<file path="src/rtl/fpu_sched_pkg.sv">
// -----------------------------------------------------------------------------
// fpu_sched_pkg
// Shared definitions for the FP64 request scheduler:
//   - state_e   : scheduler FSM state encoding (also driven on dbg_state)
//   - MODE_*    : 3-bit FP unit op codes
//   - FP_W      : operand/result width
//   - MODE_W    : op code width
// -----------------------------------------------------------------------------
package fpu_sched_pkg;

   localparam int FP_W   = 64;
   localparam int MODE_W = 3;

   typedef enum logic [1:0] {
      ST_IDLE  = 2'd0,
      ST_ISSUE = 2'd1,
      ST_WAIT  = 2'd2,
      ST_RESP  = 2'd3
   } state_e;

   localparam logic [MODE_W-1:0] MODE_ADD  = 3'd0;
   localparam logic [MODE_W-1:0] MODE_SUB  = 3'd1;
   localparam logic [MODE_W-1:0] MODE_MUL  = 3'd2;
   localparam logic [MODE_W-1:0] MODE_DIV  = 3'd3;
   localparam logic [MODE_W-1:0] MODE_SIN  = 3'd4;
   localparam logic [MODE_W-1:0] MODE_COS  = 3'd5;
   localparam logic [MODE_W-1:0] MODE_SQRT = 3'd6;
   localparam logic [MODE_W-1:0] MODE_LN   = 3'd7;

endpackage

</file>
<file path="src/rtl/fpu_rr_arbiter.sv">
// -----------------------------------------------------------------------------
// fpu_rr_arbiter
// Purely combinational round-robin selector. The search starts at index ptr
// and ascends, wrapping from NUM_REQ-1 to 0; the first asserted request wins.
// Ports:
//   req    in  NUM_REQ  request vector
//   ptr    in  IDX_W    priority pointer (must be < NUM_REQ)
//   grant  out NUM_REQ  one-hot grant (all zero when no request)
//   winner out IDX_W    index of the granted request (0 when none)
//   any    out 1        at least one request present
// -----------------------------------------------------------------------------
module fpu_rr_arbiter
   import fpu_sched_pkg::*;
#(
   parameter int NUM_REQ = 4,
   parameter int IDX_W   = (NUM_REQ > 1) ? $clog2(NUM_REQ) : 1
) (
   input  logic [NUM_REQ-1:0] req,
   input  logic [IDX_W-1:0]   ptr,
   output logic [NUM_REQ-1:0] grant,
   output logic [IDX_W-1:0]   winner,
   output logic               any
);

   always_comb begin
      grant  = '0;
      winner = '0;
      any    = 1'b0;
      // Rotate the search origin to ptr; 'any' doubles as the found flag so
      // only the first hit in rotated order is granted.
      for (int k = 0; k < NUM_REQ; k++) begin
         if (!any && req[(int'(ptr) + k) % NUM_REQ]) begin
            any                                 = 1'b1;
            winner                              = IDX_W'((int'(ptr) + k) % NUM_REQ);
            grant[(int'(ptr) + k) % NUM_REQ]    = 1'b1;
         end
      end
   end

endmodule

</file>
<file path="src/rtl/fpu_scheduler.sv">
// -----------------------------------------------------------------------------
// fpu_scheduler
// Shares one multi-cycle FP64 unit among NUM_REQ requesters. One transaction is
// in flight at a time: IDLE (arbitrate/accept) -> ISSUE (start pulse) ->
// WAIT (until fpu_done) -> RESP (one-cycle response strobe) -> IDLE.
//
// Handshake: a request is taken on a rising edge where req_valid[i] and
// req_ready[i] are both 1. req_ready is one-hot, combinational, and only
// non-zero in IDLE. rsp_valid is a one-cycle, one-hot strobe to the owner with
// rsp_data/rsp_err qualified by it; there is no back-pressure on responses.
//
// Optional feature macro: FPU_SCHED_TIMEOUT_EN
//   defined   : WAIT watchdog of TIMEOUT_CYCLES cycles; on expiry respond with
//               rsp_data=0, rsp_err=1. fpu_done wins over a same-cycle expiry.
//   undefined : no counter, WAIT holds until fpu_done, rsp_err tied 0.
//
// Ports:
//   clk, rst_n                      clock, synchronous active-low reset
//   req_valid/req_ready  [NUM_REQ]  request handshake
//   req_mode  [3*NUM_REQ]           per-requester op code
//   req_op1/req_op2 [64*NUM_REQ]    per-requester operands
//   rsp_valid [NUM_REQ]             one-hot response strobe
//   rsp_data  [64], rsp_err         response payload / timeout flag
//   fpu_enable                      one-cycle start pulse to the FP unit
//   fpu_mode [3], fpu_op1/op2 [64]  held operands to the FP unit
//   fpu_result [64], fpu_done       FP unit result and completion pulse
//   busy                            high in every state except IDLE
//   dbg_state [2]                   current FSM state (state_e encoding)
// -----------------------------------------------------------------------------
module fpu_scheduler
   import fpu_sched_pkg::*;
#(
   parameter int NUM_REQ        = 4,
   parameter int TIMEOUT_CYCLES = 255
) (
   input  logic                    clk,
   input  logic                    rst_n,
   input  logic [NUM_REQ-1:0]      req_valid,
   output logic [NUM_REQ-1:0]      req_ready,
   input  logic [3*NUM_REQ-1:0]    req_mode,
   input  logic [64*NUM_REQ-1:0]   req_op1,
   input  logic [64*NUM_REQ-1:0]   req_op2,
   output logic [NUM_REQ-1:0]      rsp_valid,
   output logic [63:0]             rsp_data,
   output logic                    rsp_err,
   output logic                    fpu_enable,
   output logic [2:0]              fpu_mode,
   output logic [63:0]             fpu_op1,
   output logic [63:0]             fpu_op2,
   input  logic [63:0]             fpu_result,
   input  logic                    fpu_done,
   output logic                    busy,
   output logic [1:0]              dbg_state
);

   localparam int IDX_W = (NUM_REQ > 1) ? $clog2(NUM_REQ) : 1;

   if (NUM_REQ < 2 || NUM_REQ > 8 || TIMEOUT_CYCLES < 1) begin : g_param_check
      $error("fpu_scheduler: NUM_REQ must be 2..8 and TIMEOUT_CYCLES >= 1");
   end

   state_e              state_q, state_d;
   logic [IDX_W-1:0]    ptr_q, ptr_d;
   logic [IDX_W-1:0]    winner_q, winner_d;
   logic [MODE_W-1:0]   mode_q, mode_d;
   logic [FP_W-1:0]     op1_q, op1_d;
   logic [FP_W-1:0]     op2_q, op2_d;
   logic [FP_W-1:0]     rsp_data_q, rsp_data_d;

   logic [NUM_REQ-1:0]  arb_grant;
   logic [IDX_W-1:0]    arb_winner;
   logic                arb_any;

`ifdef FPU_SCHED_TIMEOUT_EN
   localparam int CNT_W = ($clog2(TIMEOUT_CYCLES + 1) > 8) ? $clog2(TIMEOUT_CYCLES + 1) : 8;
   logic [CNT_W-1:0]    cnt_q, cnt_d;
   logic                rsp_err_q, rsp_err_d;
`endif

   fpu_rr_arbiter #(
      .NUM_REQ (NUM_REQ),
      .IDX_W   (IDX_W)
   ) u_arb (
      .req     (req_valid),
      .ptr     (ptr_q),
      .grant   (arb_grant),
      .winner  (arb_winner),
      .any     (arb_any)
   );

   // Next-state and datapath capture.
   always_comb begin
      state_d    = state_q;
      ptr_d      = ptr_q;
      winner_d   = winner_q;
      mode_d     = mode_q;
      op1_d      = op1_q;
      op2_d      = op2_q;
      rsp_data_d = rsp_data_q;
`ifdef FPU_SCHED_TIMEOUT_EN
      cnt_d      = cnt_q;
      rsp_err_d  = rsp_err_q;
`endif
      case (state_q)
         ST_IDLE: begin
            if (arb_any) begin
               state_d  = ST_ISSUE;
               winner_d = arb_winner;
               ptr_d    = (int'(arb_winner) == NUM_REQ - 1) ? '0 : arb_winner + 1'b1;
               mode_d   = req_mode[int'(arb_winner) * MODE_W +: MODE_W];
               op1_d    = req_op1[int'(arb_winner) * FP_W +: FP_W];
               op2_d    = req_op2[int'(arb_winner) * FP_W +: FP_W];
            end
         end
         ST_ISSUE: begin
            state_d = ST_WAIT;
`ifdef FPU_SCHED_TIMEOUT_EN
            cnt_d   = '0;
`endif
         end
         ST_WAIT: begin
            // fpu_done is checked first so a completion coinciding with the
            // watchdog limit is reported as a normal result.
            if (fpu_done) begin
               state_d    = ST_RESP;
               rsp_data_d = fpu_result;
`ifdef FPU_SCHED_TIMEOUT_EN
               rsp_err_d  = 1'b0;
            end else if (cnt_q == CNT_W'(TIMEOUT_CYCLES - 1)) begin
               // cnt_q counts completed WAIT cycles; this is the last allowed one.
               state_d    = ST_RESP;
               rsp_data_d = '0;
               rsp_err_d  = 1'b1;
            end else begin
               cnt_d      = cnt_q + 1'b1;
`endif
            end
         end
         ST_RESP: begin
            state_d = ST_IDLE;
         end
         default: begin
            state_d = ST_IDLE;
         end
      endcase
   end

   always_ff @(posedge clk) begin
      if (!rst_n) begin
         state_q    <= ST_IDLE;
         ptr_q      <= '0;
         winner_q   <= '0;
         mode_q     <= '0;
         op1_q      <= '0;
         op2_q      <= '0;
         rsp_data_q <= '0;
`ifdef FPU_SCHED_TIMEOUT_EN
         cnt_q      <= '0;
         rsp_err_q  <= 1'b0;
`endif
      end else begin
         state_q    <= state_d;
         ptr_q      <= ptr_d;
         winner_q   <= winner_d;
         mode_q     <= mode_d;
         op1_q      <= op1_d;
         op2_q      <= op2_d;
         rsp_data_q <= rsp_data_d;
`ifdef FPU_SCHED_TIMEOUT_EN
         cnt_q      <= cnt_d;
         rsp_err_q  <= rsp_err_d;
`endif
      end
   end

   // Outputs. req_ready is also gated by rst_n so nothing appears accepted
   // while reset is being applied.
   always_comb begin
      rsp_valid = '0;
      if (state_q == ST_RESP) begin
         rsp_valid[winner_q] = 1'b1;
      end
   end

   assign req_ready  = (state_q == ST_IDLE && rst_n) ? arb_grant : '0;
   assign rsp_data   = rsp_data_q;
   assign fpu_enable = (state_q == ST_ISSUE);
   assign fpu_mode   = mode_q;
   assign fpu_op1    = op1_q;
   assign fpu_op2    = op2_q;
   assign busy       = (state_q != ST_IDLE);
   assign dbg_state  = state_q;

`ifdef FPU_SCHED_TIMEOUT_EN
   assign rsp_err    = (state_q == ST_RESP) ? rsp_err_q : 1'b0;
`else
   assign rsp_err    = 1'b0;
`endif

endmodule

</file>
<file path="config.mk">
export PLATFORM = ihp-sg13g2
export DESIGN_NAME = fpu_scheduler
export DESIGN_NICKNAME = d
export VERILOG_FILES = /design/src/rtl/fpu_sched_pkg.sv /design/src/rtl/fpu_rr_arbiter.sv /design/src/rtl/fpu_scheduler.sv
export SDC_FILE = /design/constraint.sdc
export NUM_CORES = 1
export LEC_CHECK = 0
export BUFFER_PORTS_ARGS = -buffer_cell sg13g2_buf_2
export CAP_MARGIN = 0
export CORE_MARGIN = 35
export CORE_UTILIZATION = 47
export CTS_CLUSTER_SIZE = 8
export DETAILED_ROUTE_END_ITERATION = 10
export HOLD_SLACK_MARGIN = 0.02
export PLACE_DENSITY = 0.79
export SLEW_MARGIN = 5
export SYNTH_ARGS = -nofsm -noshare
export SYNTH_HDL_FRONTEND = slang
export SYNTH_SLANG_ARGS = --single-unit
</file>
<file path="constraint.sdc">
create_clock -name clk -period 2.12 [get_ports clk]
set_clock_uncertainty 0.2 [all_clocks]
set_input_delay 0 -clock clk [delete_from_list [all_inputs] [get_ports clk]]
set_output_delay 0 -clock clk [all_outputs]
set_load 0.1 [all_outputs]
</file>
# After elaboration in Yosys (flattened, before gate mapping)
# Index checks and enable logic that the tools add are counted.
[totals] regBits=201 inputBits=595 out_inout_bits=208
[op_classes] n_addsub=4 multipliers=1 order_cmp=10 n_eq_ne=6 n_shift=3 muxes=39 n_bitwise=6 n_reduce_logical=20
[ops] cell="$shiftx A256 B9 Y64" count=2
[ops] cell="$mux W4" count=6
[ops] cell="$mux W1" count=16
[ops] cell="$mux W2" count=7
[ops] cell="$lt A3 B4 Y1 const B" count=3
[ops] cell="$or A4 B4 Y4" count=3
[ops] cell="$shiftx A12 B5 Y3" count=1
[ops] cell="$demux W1 S2" count=5
[ops] cell="$ge A3 B1 Y1 const B" count=3
[ops] cell="$logic_and A1 B1 Y1" count=9
[ops] cell="$bmux W1 S2" count=4
[ops] cell="$pmux W2 S4" count=1
[ops] cell="$lt A2 B3 Y1 const B" count=2
[ops] cell="$reduce_and A2 Y1" count=3
[ops] cell="$reduce_or A2 Y1" count=3
[ops] cell="$add A2 B1 Y2 const B" count=2
[ops] cell="$add A2 B2 Y2 const B" count=2
[ops] cell="$eq A2 B1 Y1 const B" count=2
[ops] cell="$eq A2 B2 Y1 const B" count=2
[ops] cell="$ge A2 B1 Y1 const B" count=2
[ops] cell="$mul A2 B2 Y4 const B" count=1
[ops] cell="$ne A2 B2 Y1 const B" count=2
[ops] cell="$and A1 B1 Y1 const A" count=3
[ops] cell="$logic_not A1 Y1" count=3
[ops] cell="other kinds (2)" count=2

# Longest topological paths before layout
# Gate-level depths: netlist (run 1).
[logic_depth] depth_word=16 depth_mapped=10 mapped_depth_nobuf=5

# By module
# From an unflattened synthesis (run 1), not the netlist that was laid out.
[unflattened] cells_unflattened=1030 hier_area_um2=22057.7
[by_module_without_submodules] mod="fpu_scheduler" instances=1 cells_each=999 area_each_um2=21754.7
[by_module_without_submodules] mod="fpu_rr_arbiter" instances=1 cells_each=31 area_each_um2=303.0

# Worst setup path before layout (run 1)
# Ideal clock, no wire load.
[synth_timing] path_kind="flip-flop to output port" startpoint="register state_q[0] (netlist: dbg_state[0])" endpoint="output port rsp_valid[0]" arrival_time_ps=1633 setup_slack_ps=287 path_stages_with_launch=4 cell_sequence="dfrbpq_1 -> buf_8 -> nand2_1 -> nor3_1"
[synth_between] elab_chain_len=2
[synth_rtl] item="start, declared" line="fpu_scheduler.sv:62" rtl="state_e state_q, state_d;"
[synth_rtl] item="start signal, assigned" line="fpu_scheduler.sv:162" rtl="state_q <= state_d;"
[synth_rtl] item="$eq A2 B2 Y1" line="fpu_scheduler.sv:180" rtl="if (state_q == ST_RESP) begin"
[synth_rtl] item="$mux W4" line="fpu_scheduler.sv:180"
[synth_rtl] item="end, declared" line="fpu_scheduler.sv:43" rtl="output logic [NUM_REQ-1:0] rsp_valid,"
# Every way passes these cells.

# Worst setup path after layout (run 1)
[layout_timing] startpoint="input port req_valid[2]" endpoint="register mode_q[0] (netlist: fpu_mode[0])"
[layout_between] elab_chain_len=14
[layout_rtl] item="start, declared" line="fpu_scheduler.sv:38" rtl="input logic [NUM_REQ-1:0] req_valid,"
[layout_rtl] item="$bmux W1 S2" line="fpu_rr_arbiter.sv:32" rtl="if (!any && req[(int'(ptr) + k) % NUM_REQ]) begin"
[layout_rtl] item="$mux W1 (not written as such)" line="fpu_rr_arbiter.sv:32"
[layout_rtl] item="$mux W1" line="fpu_rr_arbiter.sv:32"
[layout_rtl] item="$logic_not A1 Y1" line="fpu_rr_arbiter.sv:32"
[layout_rtl] item="$logic_and A1 B1 Y1" line="fpu_rr_arbiter.sv:32"
[layout_rtl] item="$mux W1" line="fpu_rr_arbiter.sv:32"
[layout_rtl] item="$logic_not A1 Y1" line="fpu_rr_arbiter.sv:32"
[layout_rtl] item="$logic_and A1 B1 Y1" line="fpu_rr_arbiter.sv:32"
[layout_rtl] item="$mux W1" line="fpu_rr_arbiter.sv:32"
[layout_rtl] item="$logic_not A1 Y1" line="fpu_rr_arbiter.sv:32"
[layout_rtl] item="$logic_and A1 B1 Y1" line="fpu_rr_arbiter.sv:32"
[layout_rtl] item="$mux W2" line="fpu_rr_arbiter.sv:32"
[layout_rtl] item="$mul A2 B2 Y4" line="fpu_scheduler.sv:110" rtl="mode_d = req_mode[int'(arb_winner) * MODE_W +: MODE_W];"
[layout_rtl] item="$shiftx A12 B5 Y3" line="fpu_scheduler.sv:110"
[layout_rtl] item="end signal, assigned" line="fpu_scheduler.sv:165" rtl="mode_q <= mode_d;"
[layout_rtl] item="end, declared" line="fpu_scheduler.sv:65" rtl="logic [MODE_W-1:0] mode_q, mode_d;"
# Several ways; a longest one is shown, not always the timed one. The select of a mux whose other input is x is not followed.
# A chain may end at the register's enable or synchronous reset.

==> impl_metrics.yaml, run 1 <==
route:
  drt_iter0_markers: 3978
  vias: 25900
  firstDrtPassIters: 5
  viasPerCell: 7.25
  wl_mm: 167
  post_drt_wl_per_cell_um: 46.8
  ant_nets: 0
  remaining_drc_errors: 0
critical_path:
  critical_path.startpoint_type: "primary input"
  cpMaxStageDelayCell: "dlygate4sd3_1"
  crit_required_ns: 2.06
  critPathMaxStageDelay_ns: 0.42
  crit_type: "in2reg"
  crit_chain: "dlygate4sd3_1 > buf_4 > buf_1 > inv_1 > a221oi_1 > buf_2 > buf_8 > buf_2 > buf_2 > a21oi_1 > o21ai_1 > dlygate4sd3_1 > nand3b_1"
  cp.arrival_ns: 2.13
  crit_fanout: 8
  critPathTopFamily: "buffers and inverters"
  worst_setup_path_end_kind: "flop"
  critPathBufInv: 9
  cp_common_cell: "buf_2"
yosys:
  synth_cell_type_count: 34
  ys.flop_type: "dfrbpq_1"
  yosys.area.top_type: "dfrbpq_1"
  yosysSeqAreaShare: 0.354
  syn_inst: 1803
  synth_seq_cells: 201
  synth_area_leaders: "dfrbpq_1 (35%), o21ai_1 (8.7%), a221oi_1 (6.9%), nand3b_1 (6.0%), and3_1 (6.0%)"
  netlist.area_leader.share: 0.354
  syn_area_mm2: 0.0278
  yosysWarnings: 1
  synth.avg_cell_area_um2: 15.4
clock_network:
  cts_made_buffers: 31
  cts_tree: "done"
  cts.path.max_buffers: 3
  cts_sinks: 201
  htree_num_levels: 2
  cts_root_buffer: "buf_8"
  clkSlewWorstSetupHoldPaths_ns: 0.03
  clock_latency_ns: 0.31
power:
  p_leak_uw: 1.29
  ir_drop_mv: 13.7
  power_density_mw_per_mm2: 343
  power.total_uw: 16200
timing:
  max_slew_margin: 0.855
  drv_fanout: 0
  setup_violations: 3
  worst_pin_slew_ns: 0.363
  fin_crit_ns: 2.19
  fmax_ghz: 0.456
  min_period_over_period: 1.03
  hold_violations: 0
  rsz0062_at_grt: "true"
  slew_violations: 0
  worst_slack_ns: -0.0741
flow_run:
  cap_violations: 0
die:
  fp.dieH_um: 313
  row_count: 63
  n_tap_cell: 0
  core_mm2: 0.0578
  die_area_mm2: 0.0982
  start_util: 0.481
  die_x_um: 313
  pin_count: 803
global_routing:
  use_metal2: 0.454
  grt_max_degree: 9
  grt_pass1_vias: 23600
  grt_overflow_total: 0
  antenna_found_initial: 2
  busiest_layer: "Metal2"
  grt_usage: 0.203
  use_metal4: 0.102
  grt_first_pass_wirelength_mm: 218
  grtUsagemetal3: 0.283
finish:
  fin_area_mm2: 0.0471
  layout.nets: 4164
  ff_latch_area_mm2: 0.00985
  final_core_util: 0.814
  final_cells: 3574
  final_layout_size_suffix_gt1_frac: 0.267
  syn2layout_area_growth_pct: 69.2
  multi_input_area_mm2: 0.0133
  fill_cells: 1630
outcome:
  outcome: "finished, violations left"
  failed_checks: "setup timing"
place:
  io_buffers: 801
  dpl.cell_count: 2937
  pre_cts_ws_ns: 0.104
  dpl_cell_area_mm2: 0.0357
  place.gp.congestion: 0.655
  dp_hpwl_mm: 97.6
worst_hold_path:
  hold_class: "in2reg"
-- state kept, by name, summed over array words and instances, names as in the netlist --
name / cells
ptr_q: 2
dbg_state: 2
fpu_op2: 64
fpu_op1: 64
fpu_mode: 3
winner_q: 2
rsp_data: 64
-- timing repair --
| action | in CTS | in global routing |
|---|---|---|
| setup buffers | 0 | 4 |
| hold buffers | 595 | 11 |
| hold endpoints to repair | 201 | 11 |
| setup endpoints to repair | 0 | 65 |
| resized for setup | 0 | 61 |
-- area by class of cell --
| cell class | count | share of cell area |
|---|---|---|
| antenna | 3 | 0.000347 |
| multi-input combinational | 1242 | 0.283 |
| sequential | 201 | 0.209 |
| clock inverter | 1 | 0.000116 |
| tie | 202 | 0.0311 |
| clock buffer | 34 | 0.0305 |
| inverter | 140 | 0.0164 |
| timing repair buffer | 1751 | 0.429 |
-- through the flow --
step	TNS, ns	hold WS, ns
3_3_place_gp	0	-0.00246
2_1_floorplan	0	-0.0813
6_report	-0.106	0.101
3_5_place_dp	0	0.00230
5_1_grt	-0.0874	0.0750
4_1_cts	0	0.0644
-- placed cells by master, fill, tap and decap left out, types with 2 or more instances in the layout --
master | netlist | layout
inv_1 | 137 | 138
and3_1 | 131 | 131
nand2_1 | 135 | 135
tiehi | 1 | 201
a21oi_1 | 140 | 140
nor2b_1 | 9 | 9
a221oi_1 | 133 | 133
and4_1 | 2 | 2
mux2_1 | 64 | 64
a22oi_1 | 2 | 2
buf_16 | 21 | 30
antennanp | 0 | 3
buf_4 | 62 | 20
buf_8 | 57 | 26
and2_1 | 67 | 67
nor2_2 | 2 | 3
nand2b_1 | 4 | 4
nor3_1 | 3 | 3
nand2_2 | 2 | 2
dfrbpq_1 | 201 | 198
nor2_1 | 10 | 9
nand3_1 | 133 | 133
dlygate4sd3_1 | 0 | 594
nand3b_1 | 132 | 132
inv_2 | 2 | 2
dfrbpq_2 | 0 | 3
o21ai_1 | 266 | 266
buf_2 | 57 | 864
buf_1 | 21 | 250
nor4_2 | 2 | 2
-- cell families (layout without fill, tap and decap cells) --
logic type / count (synthesis) / in the layout / synth area share
flip-flops: 201 / 201 / 0.354
other: 2 / 205 / 0.000522
AO/OA/AOI/OAI: 541 / 541 / 0.203
multiplexers: 64 / 64 / 0.0417
AND/OR/NAND/NOR: 636 / 636 / 0.234
XOR/XNOR: 1 / 1 / 0.000522
buffers and inverters: 358 / 1926 / 0.167
-- final timing paths --
kind         slack (ns)  depth (start not counted)    startpoint          end
min reg2reg        0.11                          2   fpu_op1[45]  fpu_op1[45]
max reg2reg       -0.01                          9  dbg_state[0]  fpu_mode[0]
max               -0.07                         13  req_valid[2]  fpu_mode[0]
min                0.10                          5  req_op2[136]   fpu_op2[8]
-- synth_stat cells (2+ instances only) --
master,n
nor3_1,3
nor2b_1,9
inv_2,2
a21oi_1,140
nor4_2,2
buf_4,62
and4_1,2
buf_8,57
and3_1,131
nand3b_1,132
nand2b_1,4
and2_1,67
o21ai_1,266
a221oi_1,133
buf_16,21
inv_1,137
nor2_2,2
mux2_1,64
nor2_1,10
dfrbpq_1,201
nand2_1,135
buf_1,21
buf_2,57
nand3_1,133
nand2_2,2
a22oi_1,2
-- worst min-delay path, stage by stage --
cell,delay [ns]
buf_2,0.07
nand3_1,0.05
a221oi_1,0.10
dlygate4sd2_1,0.25
nand3b_1,0.09
-- layer usage --
layer	vias up	part of all wire	wire (um)
Metal5	-	0.013	2160
Metal4	347	0.22	37500
Metal3	3652	0.38	63500
Metal2	12000	0.38	64100
Metal1	9934	-	-
-- power by group --
part           internal, uW  total, uW  switching [uW]
combinational          2160       6570            4410
sequential             5890       6180             287
clock                  2150       3420            1270
total                 10200      16200            5970
Note: power is estimated with default switching activity, not from simulation.
==> run 2, diff against run 1 <==
--- a/config.mk
+++ b/config.mk
@@ -8,11 +8,11 @@
 export BUFFER_PORTS_ARGS = -buffer_cell sg13g2_buf_2
 export CAP_MARGIN = 0
 export CORE_MARGIN = 35
-export CORE_UTILIZATION = 47
+export CORE_UTILIZATION = 49
 export CTS_CLUSTER_SIZE = 8
 export DETAILED_ROUTE_END_ITERATION = 10
 export HOLD_SLACK_MARGIN = 0.02
-export PLACE_DENSITY = 0.79
+export PLACE_DENSITY_LB_ADDON = 0.15
 export SLEW_MARGIN = 5
 export SYNTH_ARGS = -nofsm -noshare
 export SYNTH_HDL_FRONTEND = slang
==> run 2 against run 1 <==
The flow still finishes with violations (setup timing). Clock-buffer cell count is the same. Critical endpoint is now fpu_op1[34]. Register-to-register slack lost 0.06 ns. Die area shrank 3.2%. Highest routed layer unchanged. Power fell by 1.2%. First-iteration DRC count down 14%.
==> impl_metrics.yaml, run 2 (synthesis results as in run 1) <==
finish:
  final_core_util: 0.843
  layout_commonest_cell: "buf_2"
  fill_cells: 1632
  ff_latch_area_mm2: 0.00985
  multi_input_area_mm2: 0.0133
  layout_common_cells: "buf_2 (878), dlygate4sd3_1 (595), o21ai_1 (266)"
  num_antenna_cells: 0
  syn2layout_area_growth_pct: 69.1
  final_layout_size_suffix_gt1_frac: 0.269
  layout.nets: 4173
  final_cells: 3580
global_routing:
  grt_usage: 0.193
  grt_overflow_total: 0
  antenna_found_initial: 0
  grt_max_degree: 9
  grt_first_pass_wirelength_mm: 201
  grt_pass1_vias: 22900
critical_path:
  crit_chain: "dlygate4sd3_1 > buf_2 > and2_1 > a22oi_1 > buf_2 > buf_8 > buf_2 > buf_2 > buf_2 > a21oi_1 > o21ai_1 > dlygate4sd3_1 > nand3b_1"
  crit_type: "in2reg"
  cp_common_cell: "buf_2"
  crit_fanout: 8
  cpMaxStageDelayCell: "dlygate4sd3_1"
  worst_setup_path_end_kind: "flop"
  critical_path.startpoint_type: "primary input"
  crit_required_ns: 2.07
  cp.arrival_ns: 2.15
  critPathMaxStageDelay_ns: 0.42
place:
  io_buffers: 801
  dp_hpwl_mm: 98.4
  dpl.cell_count: 2945
  place.gp.congestion: 0.671
route:
  post_drt_wl_per_cell_um: 43.0
  viasPerCell: 6.92
  drt_iter0_markers: 3406
  ant_nets: 0
  wl_mm: 154
  vias: 24800
  firstDrtPassIters: 6
  remaining_drc_errors: 0
timing:
  setup_tns_ns: -0.139
  setup_violations: 3
  min_period_over_period: 1.04
  hold_violations: 0
  slew_violations: 0
  fmax_ghz: 0.454
  max_slew_margin: 0.855
  rsz0062_at_grt: "true"
  fin_crit_ns: 2.20
  drv_fanout: 0
  worst_pin_slew_ns: 0.364
  worst_slack_ns: -0.0824
power:
  internal_power_uw: 10200
  power.total_uw: 16000
  p_leak_uw: 1.13
  power_density_mw_per_mm2: 339
  comb_power_share: 0.402
  p_sw_uw: 5760
  ir_drop_mv: 7.90
  switching_share: 0.361
  clkPwrFrac: 0.212
  pwr-share-seq: 0.385
clock_network:
  htree_num_levels: 2
  cts_root_buffer: "buf_8"
  cts_made_buffers: 31
  clkSlewWorstSetupHoldPaths_ns: 0.03
  clock_latency_ns: 0.32
  cts.path.max_buffers: 3
  cts_tree: "done"
  cts_sinks: 201
outcome:
  outcome: "finished, violations left"
  failed_checks: "setup timing"
die:
  row_count: 62
  start_util: 0.499
  n_tap_cell: 0
  fp.dieH_um: 308
  pin_count: 803
  die_area_mm2: 0.0950
  die_x_um: 308
  core_mm2: 0.0558
flow_run:
  cap_violations: 0
worst_hold_path:
  hold_class: "in2reg"
-- run 2: changes by cell type in the layout (fill, tap and decap cells not counted), moves of 2 or more --
| cell | change |
|---|---|
| buf_1 | +4 |
| buf_8 | -5 |
| buf_4 | -4 |
| a21oi_2 | +2 |
| antennanp | -3 |
| a21oi_1 | -2 |
| buf_2 | +14 |
-- run 2: metal layers --
metal,GRT usage,wire length [um],up-vias
Metal1,-,-,9935
Metal2,0.445,63000,11600
Metal3,0.278,61000,2992
Metal4,0.0650,27700,221
Metal5,0.00622,2210,-
-- run 2: power by group through the flow --
stage / combinational [uW] / clock (uW) / sequential, uW
2_1_floorplan: 2260 / 0 / 7900
3_3_place_gp: 5130 / 0 / 6120
3_5_place_dp: 5190 / 0 / 6140
4_1_cts: 5950 / 3340 / 6100
5_1_grt: 6610 / 3490 / 6170
6_report: 6430 / 3390 / 6150
-- run 2: path summary, 6_finish.rpt --
kind                              startpoint     endpoint  slack, ns  cells past startpoint
worst max register to register      ptr_q[0]  fpu_op1[34]      -0.07                     11
worst min-delay path            req_valid[2]  winner_q[1]       0.07                      7
worst min register to register   fpu_op2[22]  fpu_op2[22]       0.12                      2
worst max-delay path            req_valid[1]  fpu_op1[34]      -0.08                     13
-- run 2: what timing repair did --
item	CTS	global route
hold endpoints to repair	201	3
resized for setup	0	62
setup buffers	0	5
hold buffers	595	3
endpoints found under the setup margin	0	81
-- run 2: final cells by class --
type	count	area share
clock inverters	1	0.000116
inverters	140	0.0164
multi-input cells	1242	0.284
tie cells	202	0.0312
flip-flops and latches	201	0.209
repair buffers	1760	0.429
clock buffers	34	0.0305
-- run 2: metrics by stage --
| stage | hold slack (ns) | setup slack, ns | instance area, um^2 |
|---|---|---|---|
| floorplan | -0.0813 | 0.287 | 29300 |
| global placement | 0.00407 | 0.262 | 35700 |
| detailed placement | 0.0156 | 0.181 | 35700 |
| CTS | 0.0251 | 0.0197 | 46900 |
| global route | 0.0886 | -0.123 | 47000 |
| finish | 0.0680 | -0.0824 | 47000 |
-- run 2: worst max-delay path: cells and delay by family --
family,cells,cell delay [ns]
AOI/OAI and AO/OA,3,0.33
buffers and inverters,8,1.57
and+or+nand+nor,2,0.25
==> run 3, diff against run 2 <==
--- a/config.mk
+++ b/config.mk
@@ -13,6 +13,7 @@
 export DETAILED_ROUTE_END_ITERATION = 10
 export HOLD_SLACK_MARGIN = 0.02
 export PLACE_DENSITY_LB_ADDON = 0.15
+export SETUP_SLACK_MARGIN = 0.4
 export SLEW_MARGIN = 5
 export SYNTH_ARGS = -nofsm -noshare
 export SYNTH_HDL_FRONTEND = slang
==> constraint.sdc (replaced) <==
create_clock -name clk -period 2.2 [get_ports clk]
set_clock_uncertainty 0.2 [all_clocks]
set_input_delay 0 -clock clk [delete_from_list [all_inputs] [get_ports clk]]
set_output_delay 0 -clock clk [all_outputs]
set_load 0.1 [all_outputs]
==> run 3 against run 2 <==
The flow now finishes without violations. Register-to-register slack improved by 0.31 ns. Final cell count increased by 0.28%. Non-clock buffer count rose by 6. Core utilization rose by 1.8 points. Setup slack better by 0.32 ns.
==> impl_metrics.yaml, run 3 (synthesis results as in run 1) <==
die:
  fp.dieH_um: 308
  pin_count: 803
  die_area_mm2: 0.0950
  row_count: 62
  die_x_um: 308
  n_tap_cell: 0
  core_mm2: 0.0558
  start_util: 0.499
flow_run:
  cap_violations: 0
route:
  remaining_drc_errors: 0
  post_drt_wl_per_cell_um: 47.5
  viasPerCell: 7.38
  wl_mm: 170
  drt_iter0_markers: 3972
  vias: 26500
  firstDrtPassIters: 5
  ant_nets: 0
power:
  ir_drop_mv: 19.9
  p_leak_uw: 1.13
  power.total_uw: 15900
  power_density_mw_per_mm2: 330
place:
  io_buffers: 801
  pre_cts_ws_ns: 0.235
  place.gp.congestion: 0.658
  dp_hpwl_mm: 98.3
critical_path:
  crit_required_ns: 2.15
  crit_chain: "buf_8 > nor2b_1 > a22oi_1 > buf_8 > buf_8 > buf_4 > buf_4 > a21oi_1 > o21ai_1 > nand3b_1"
  critPathMaxStageDelay_ns: 0.24
  cp.arrival_ns: 1.91
  crit_fanout: 8
  cpMaxStageDelayCell: "o21ai_1"
  critical_path.startpoint_type: "flop"
  crit_type: "reg2reg"
  worst_setup_path_end_kind: "flop"
  cp_common_cell: "buf_8"
global_routing:
  grt_usage: 0.200
  grt_pass1_vias: 23300
  antenna_found_initial: 4
  grt_max_degree: 9
  grt_first_pass_wirelength_mm: 207
  grt_overflow_total: 0
clock_network:
  clock_latency_ns: 0.30
  cts_tree: "done"
  cts_root_buffer: "buf_8"
  htree_num_levels: 2
  cts.path.max_buffers: 3
  clkSlewWorstSetupHoldPaths_ns: 0.03
  cts_sinks: 201
  cts_made_buffers: 31
finish:
  final_layout_size_suffix_gt1_frac: 0.290
  syn2layout_area_growth_pct: 72.6
  fill_cells: 1444
  layout_common_cells: "buf_2 (884), dlygate4sd3_1 (595), o21ai_1 (266)"
  final_core_util: 0.861
  layout.nets: 4179
  layout_commonest_cell: "buf_2"
timing:
  setup_tns_ns: 0
  min_period_over_period: 0.892
  fmax_ghz: 0.510
  holdWs_ns: 0.108
  worst_pin_slew_ns: 0.339
  max_slew_margin: 0.865
  slew_violations: 0
  rsz0062_at_grt: "true"
  drv_fanout: 0
  fin_crit_ns: 1.96
  setup_violations: 0
  hold_violations: 0
  worst_slack_ns: 0.238
outcome:
  outcome: "completed"
worst_hold_path:
  hold_class: "in2reg"
==> run 3: cell count changes in the layout (fill, tap and decap cells not counted), sizes merged <==
cell,delta
antennanp,+4
buf,+6
==> run 3: final timing paths <==
| check | startpoint | to | slack, ns | cells past startpoint |
|---|---|---|---|---|
| setup / recovery | ptr_q[1] | fpu_op1[56] | 0.24 | 10 |
| hold / removal | req_valid[3] | winner_q[0] | 0.11 | 6 |
| setup reg to reg | ptr_q[1] | fpu_op1[56] | 0.24 | 10 |
| hold reg to reg | fpu_op2[22] | fpu_op2[22] | 0.11 | 2 |
==> run 3: metrics by stage <==
stage          cell area, um^2  instances
5_1_grt                  48000       3590
4_1_cts                  46800       3571
3_5_place_dp             35500       2933
6_report                 48000       3590
2_1_floorplan            29300       2003
3_3_place_gp             35500       2933
==> run 3: repair_timing <==
action | CTS | global route
hold endpoints to repair | 201 | 0
endpoints found under the setup margin | 119 | 148
resized for setup | 26 | 225
pin swaps | 5 | 75
setup buffers | 8 | 15
hold buffers | 595 | 0
==> run 3: critical path: cells and delay by family, from the launching register on <==
family / cells / cell delay (ns)
flops: 1 / 0.22
simple gates: 2 / 0.27
buf+inv: 5 / 0.58
compound gates: 3 / 0.53
==> run 3: cell type report <==
class                      instances  area, um^2  share of cell area
sequential                       201        9850               0.205
tie                              202        1470              0.0305
clock inverter                     1        5.44            0.000113
clock buffer                      34        1430              0.0298
multi-input combinational       1242       13400               0.278
antenna                            4        21.8            0.000453
inverter                         140         771              0.0161
timing repair buffer            1766       21100               0.440
==> run 3: report_power, final <==
| group | internal [uW] | switching, uW |
|---|---|---|
| logic | 2250 | 4320 |
| registers | 5680 | 288 |
| clock network | 2070 | 1250 |
| total | 10000 | 5850 |
==> run 3: layer usage <==
metal   vias up  global-route usage  wire [um]
Metal4      397              0.0827      36800
Metal5        -             0.00401       3150
Metal1     9966                   -          -
Metal3     3844               0.286      64500
Metal2    12300               0.451      65900
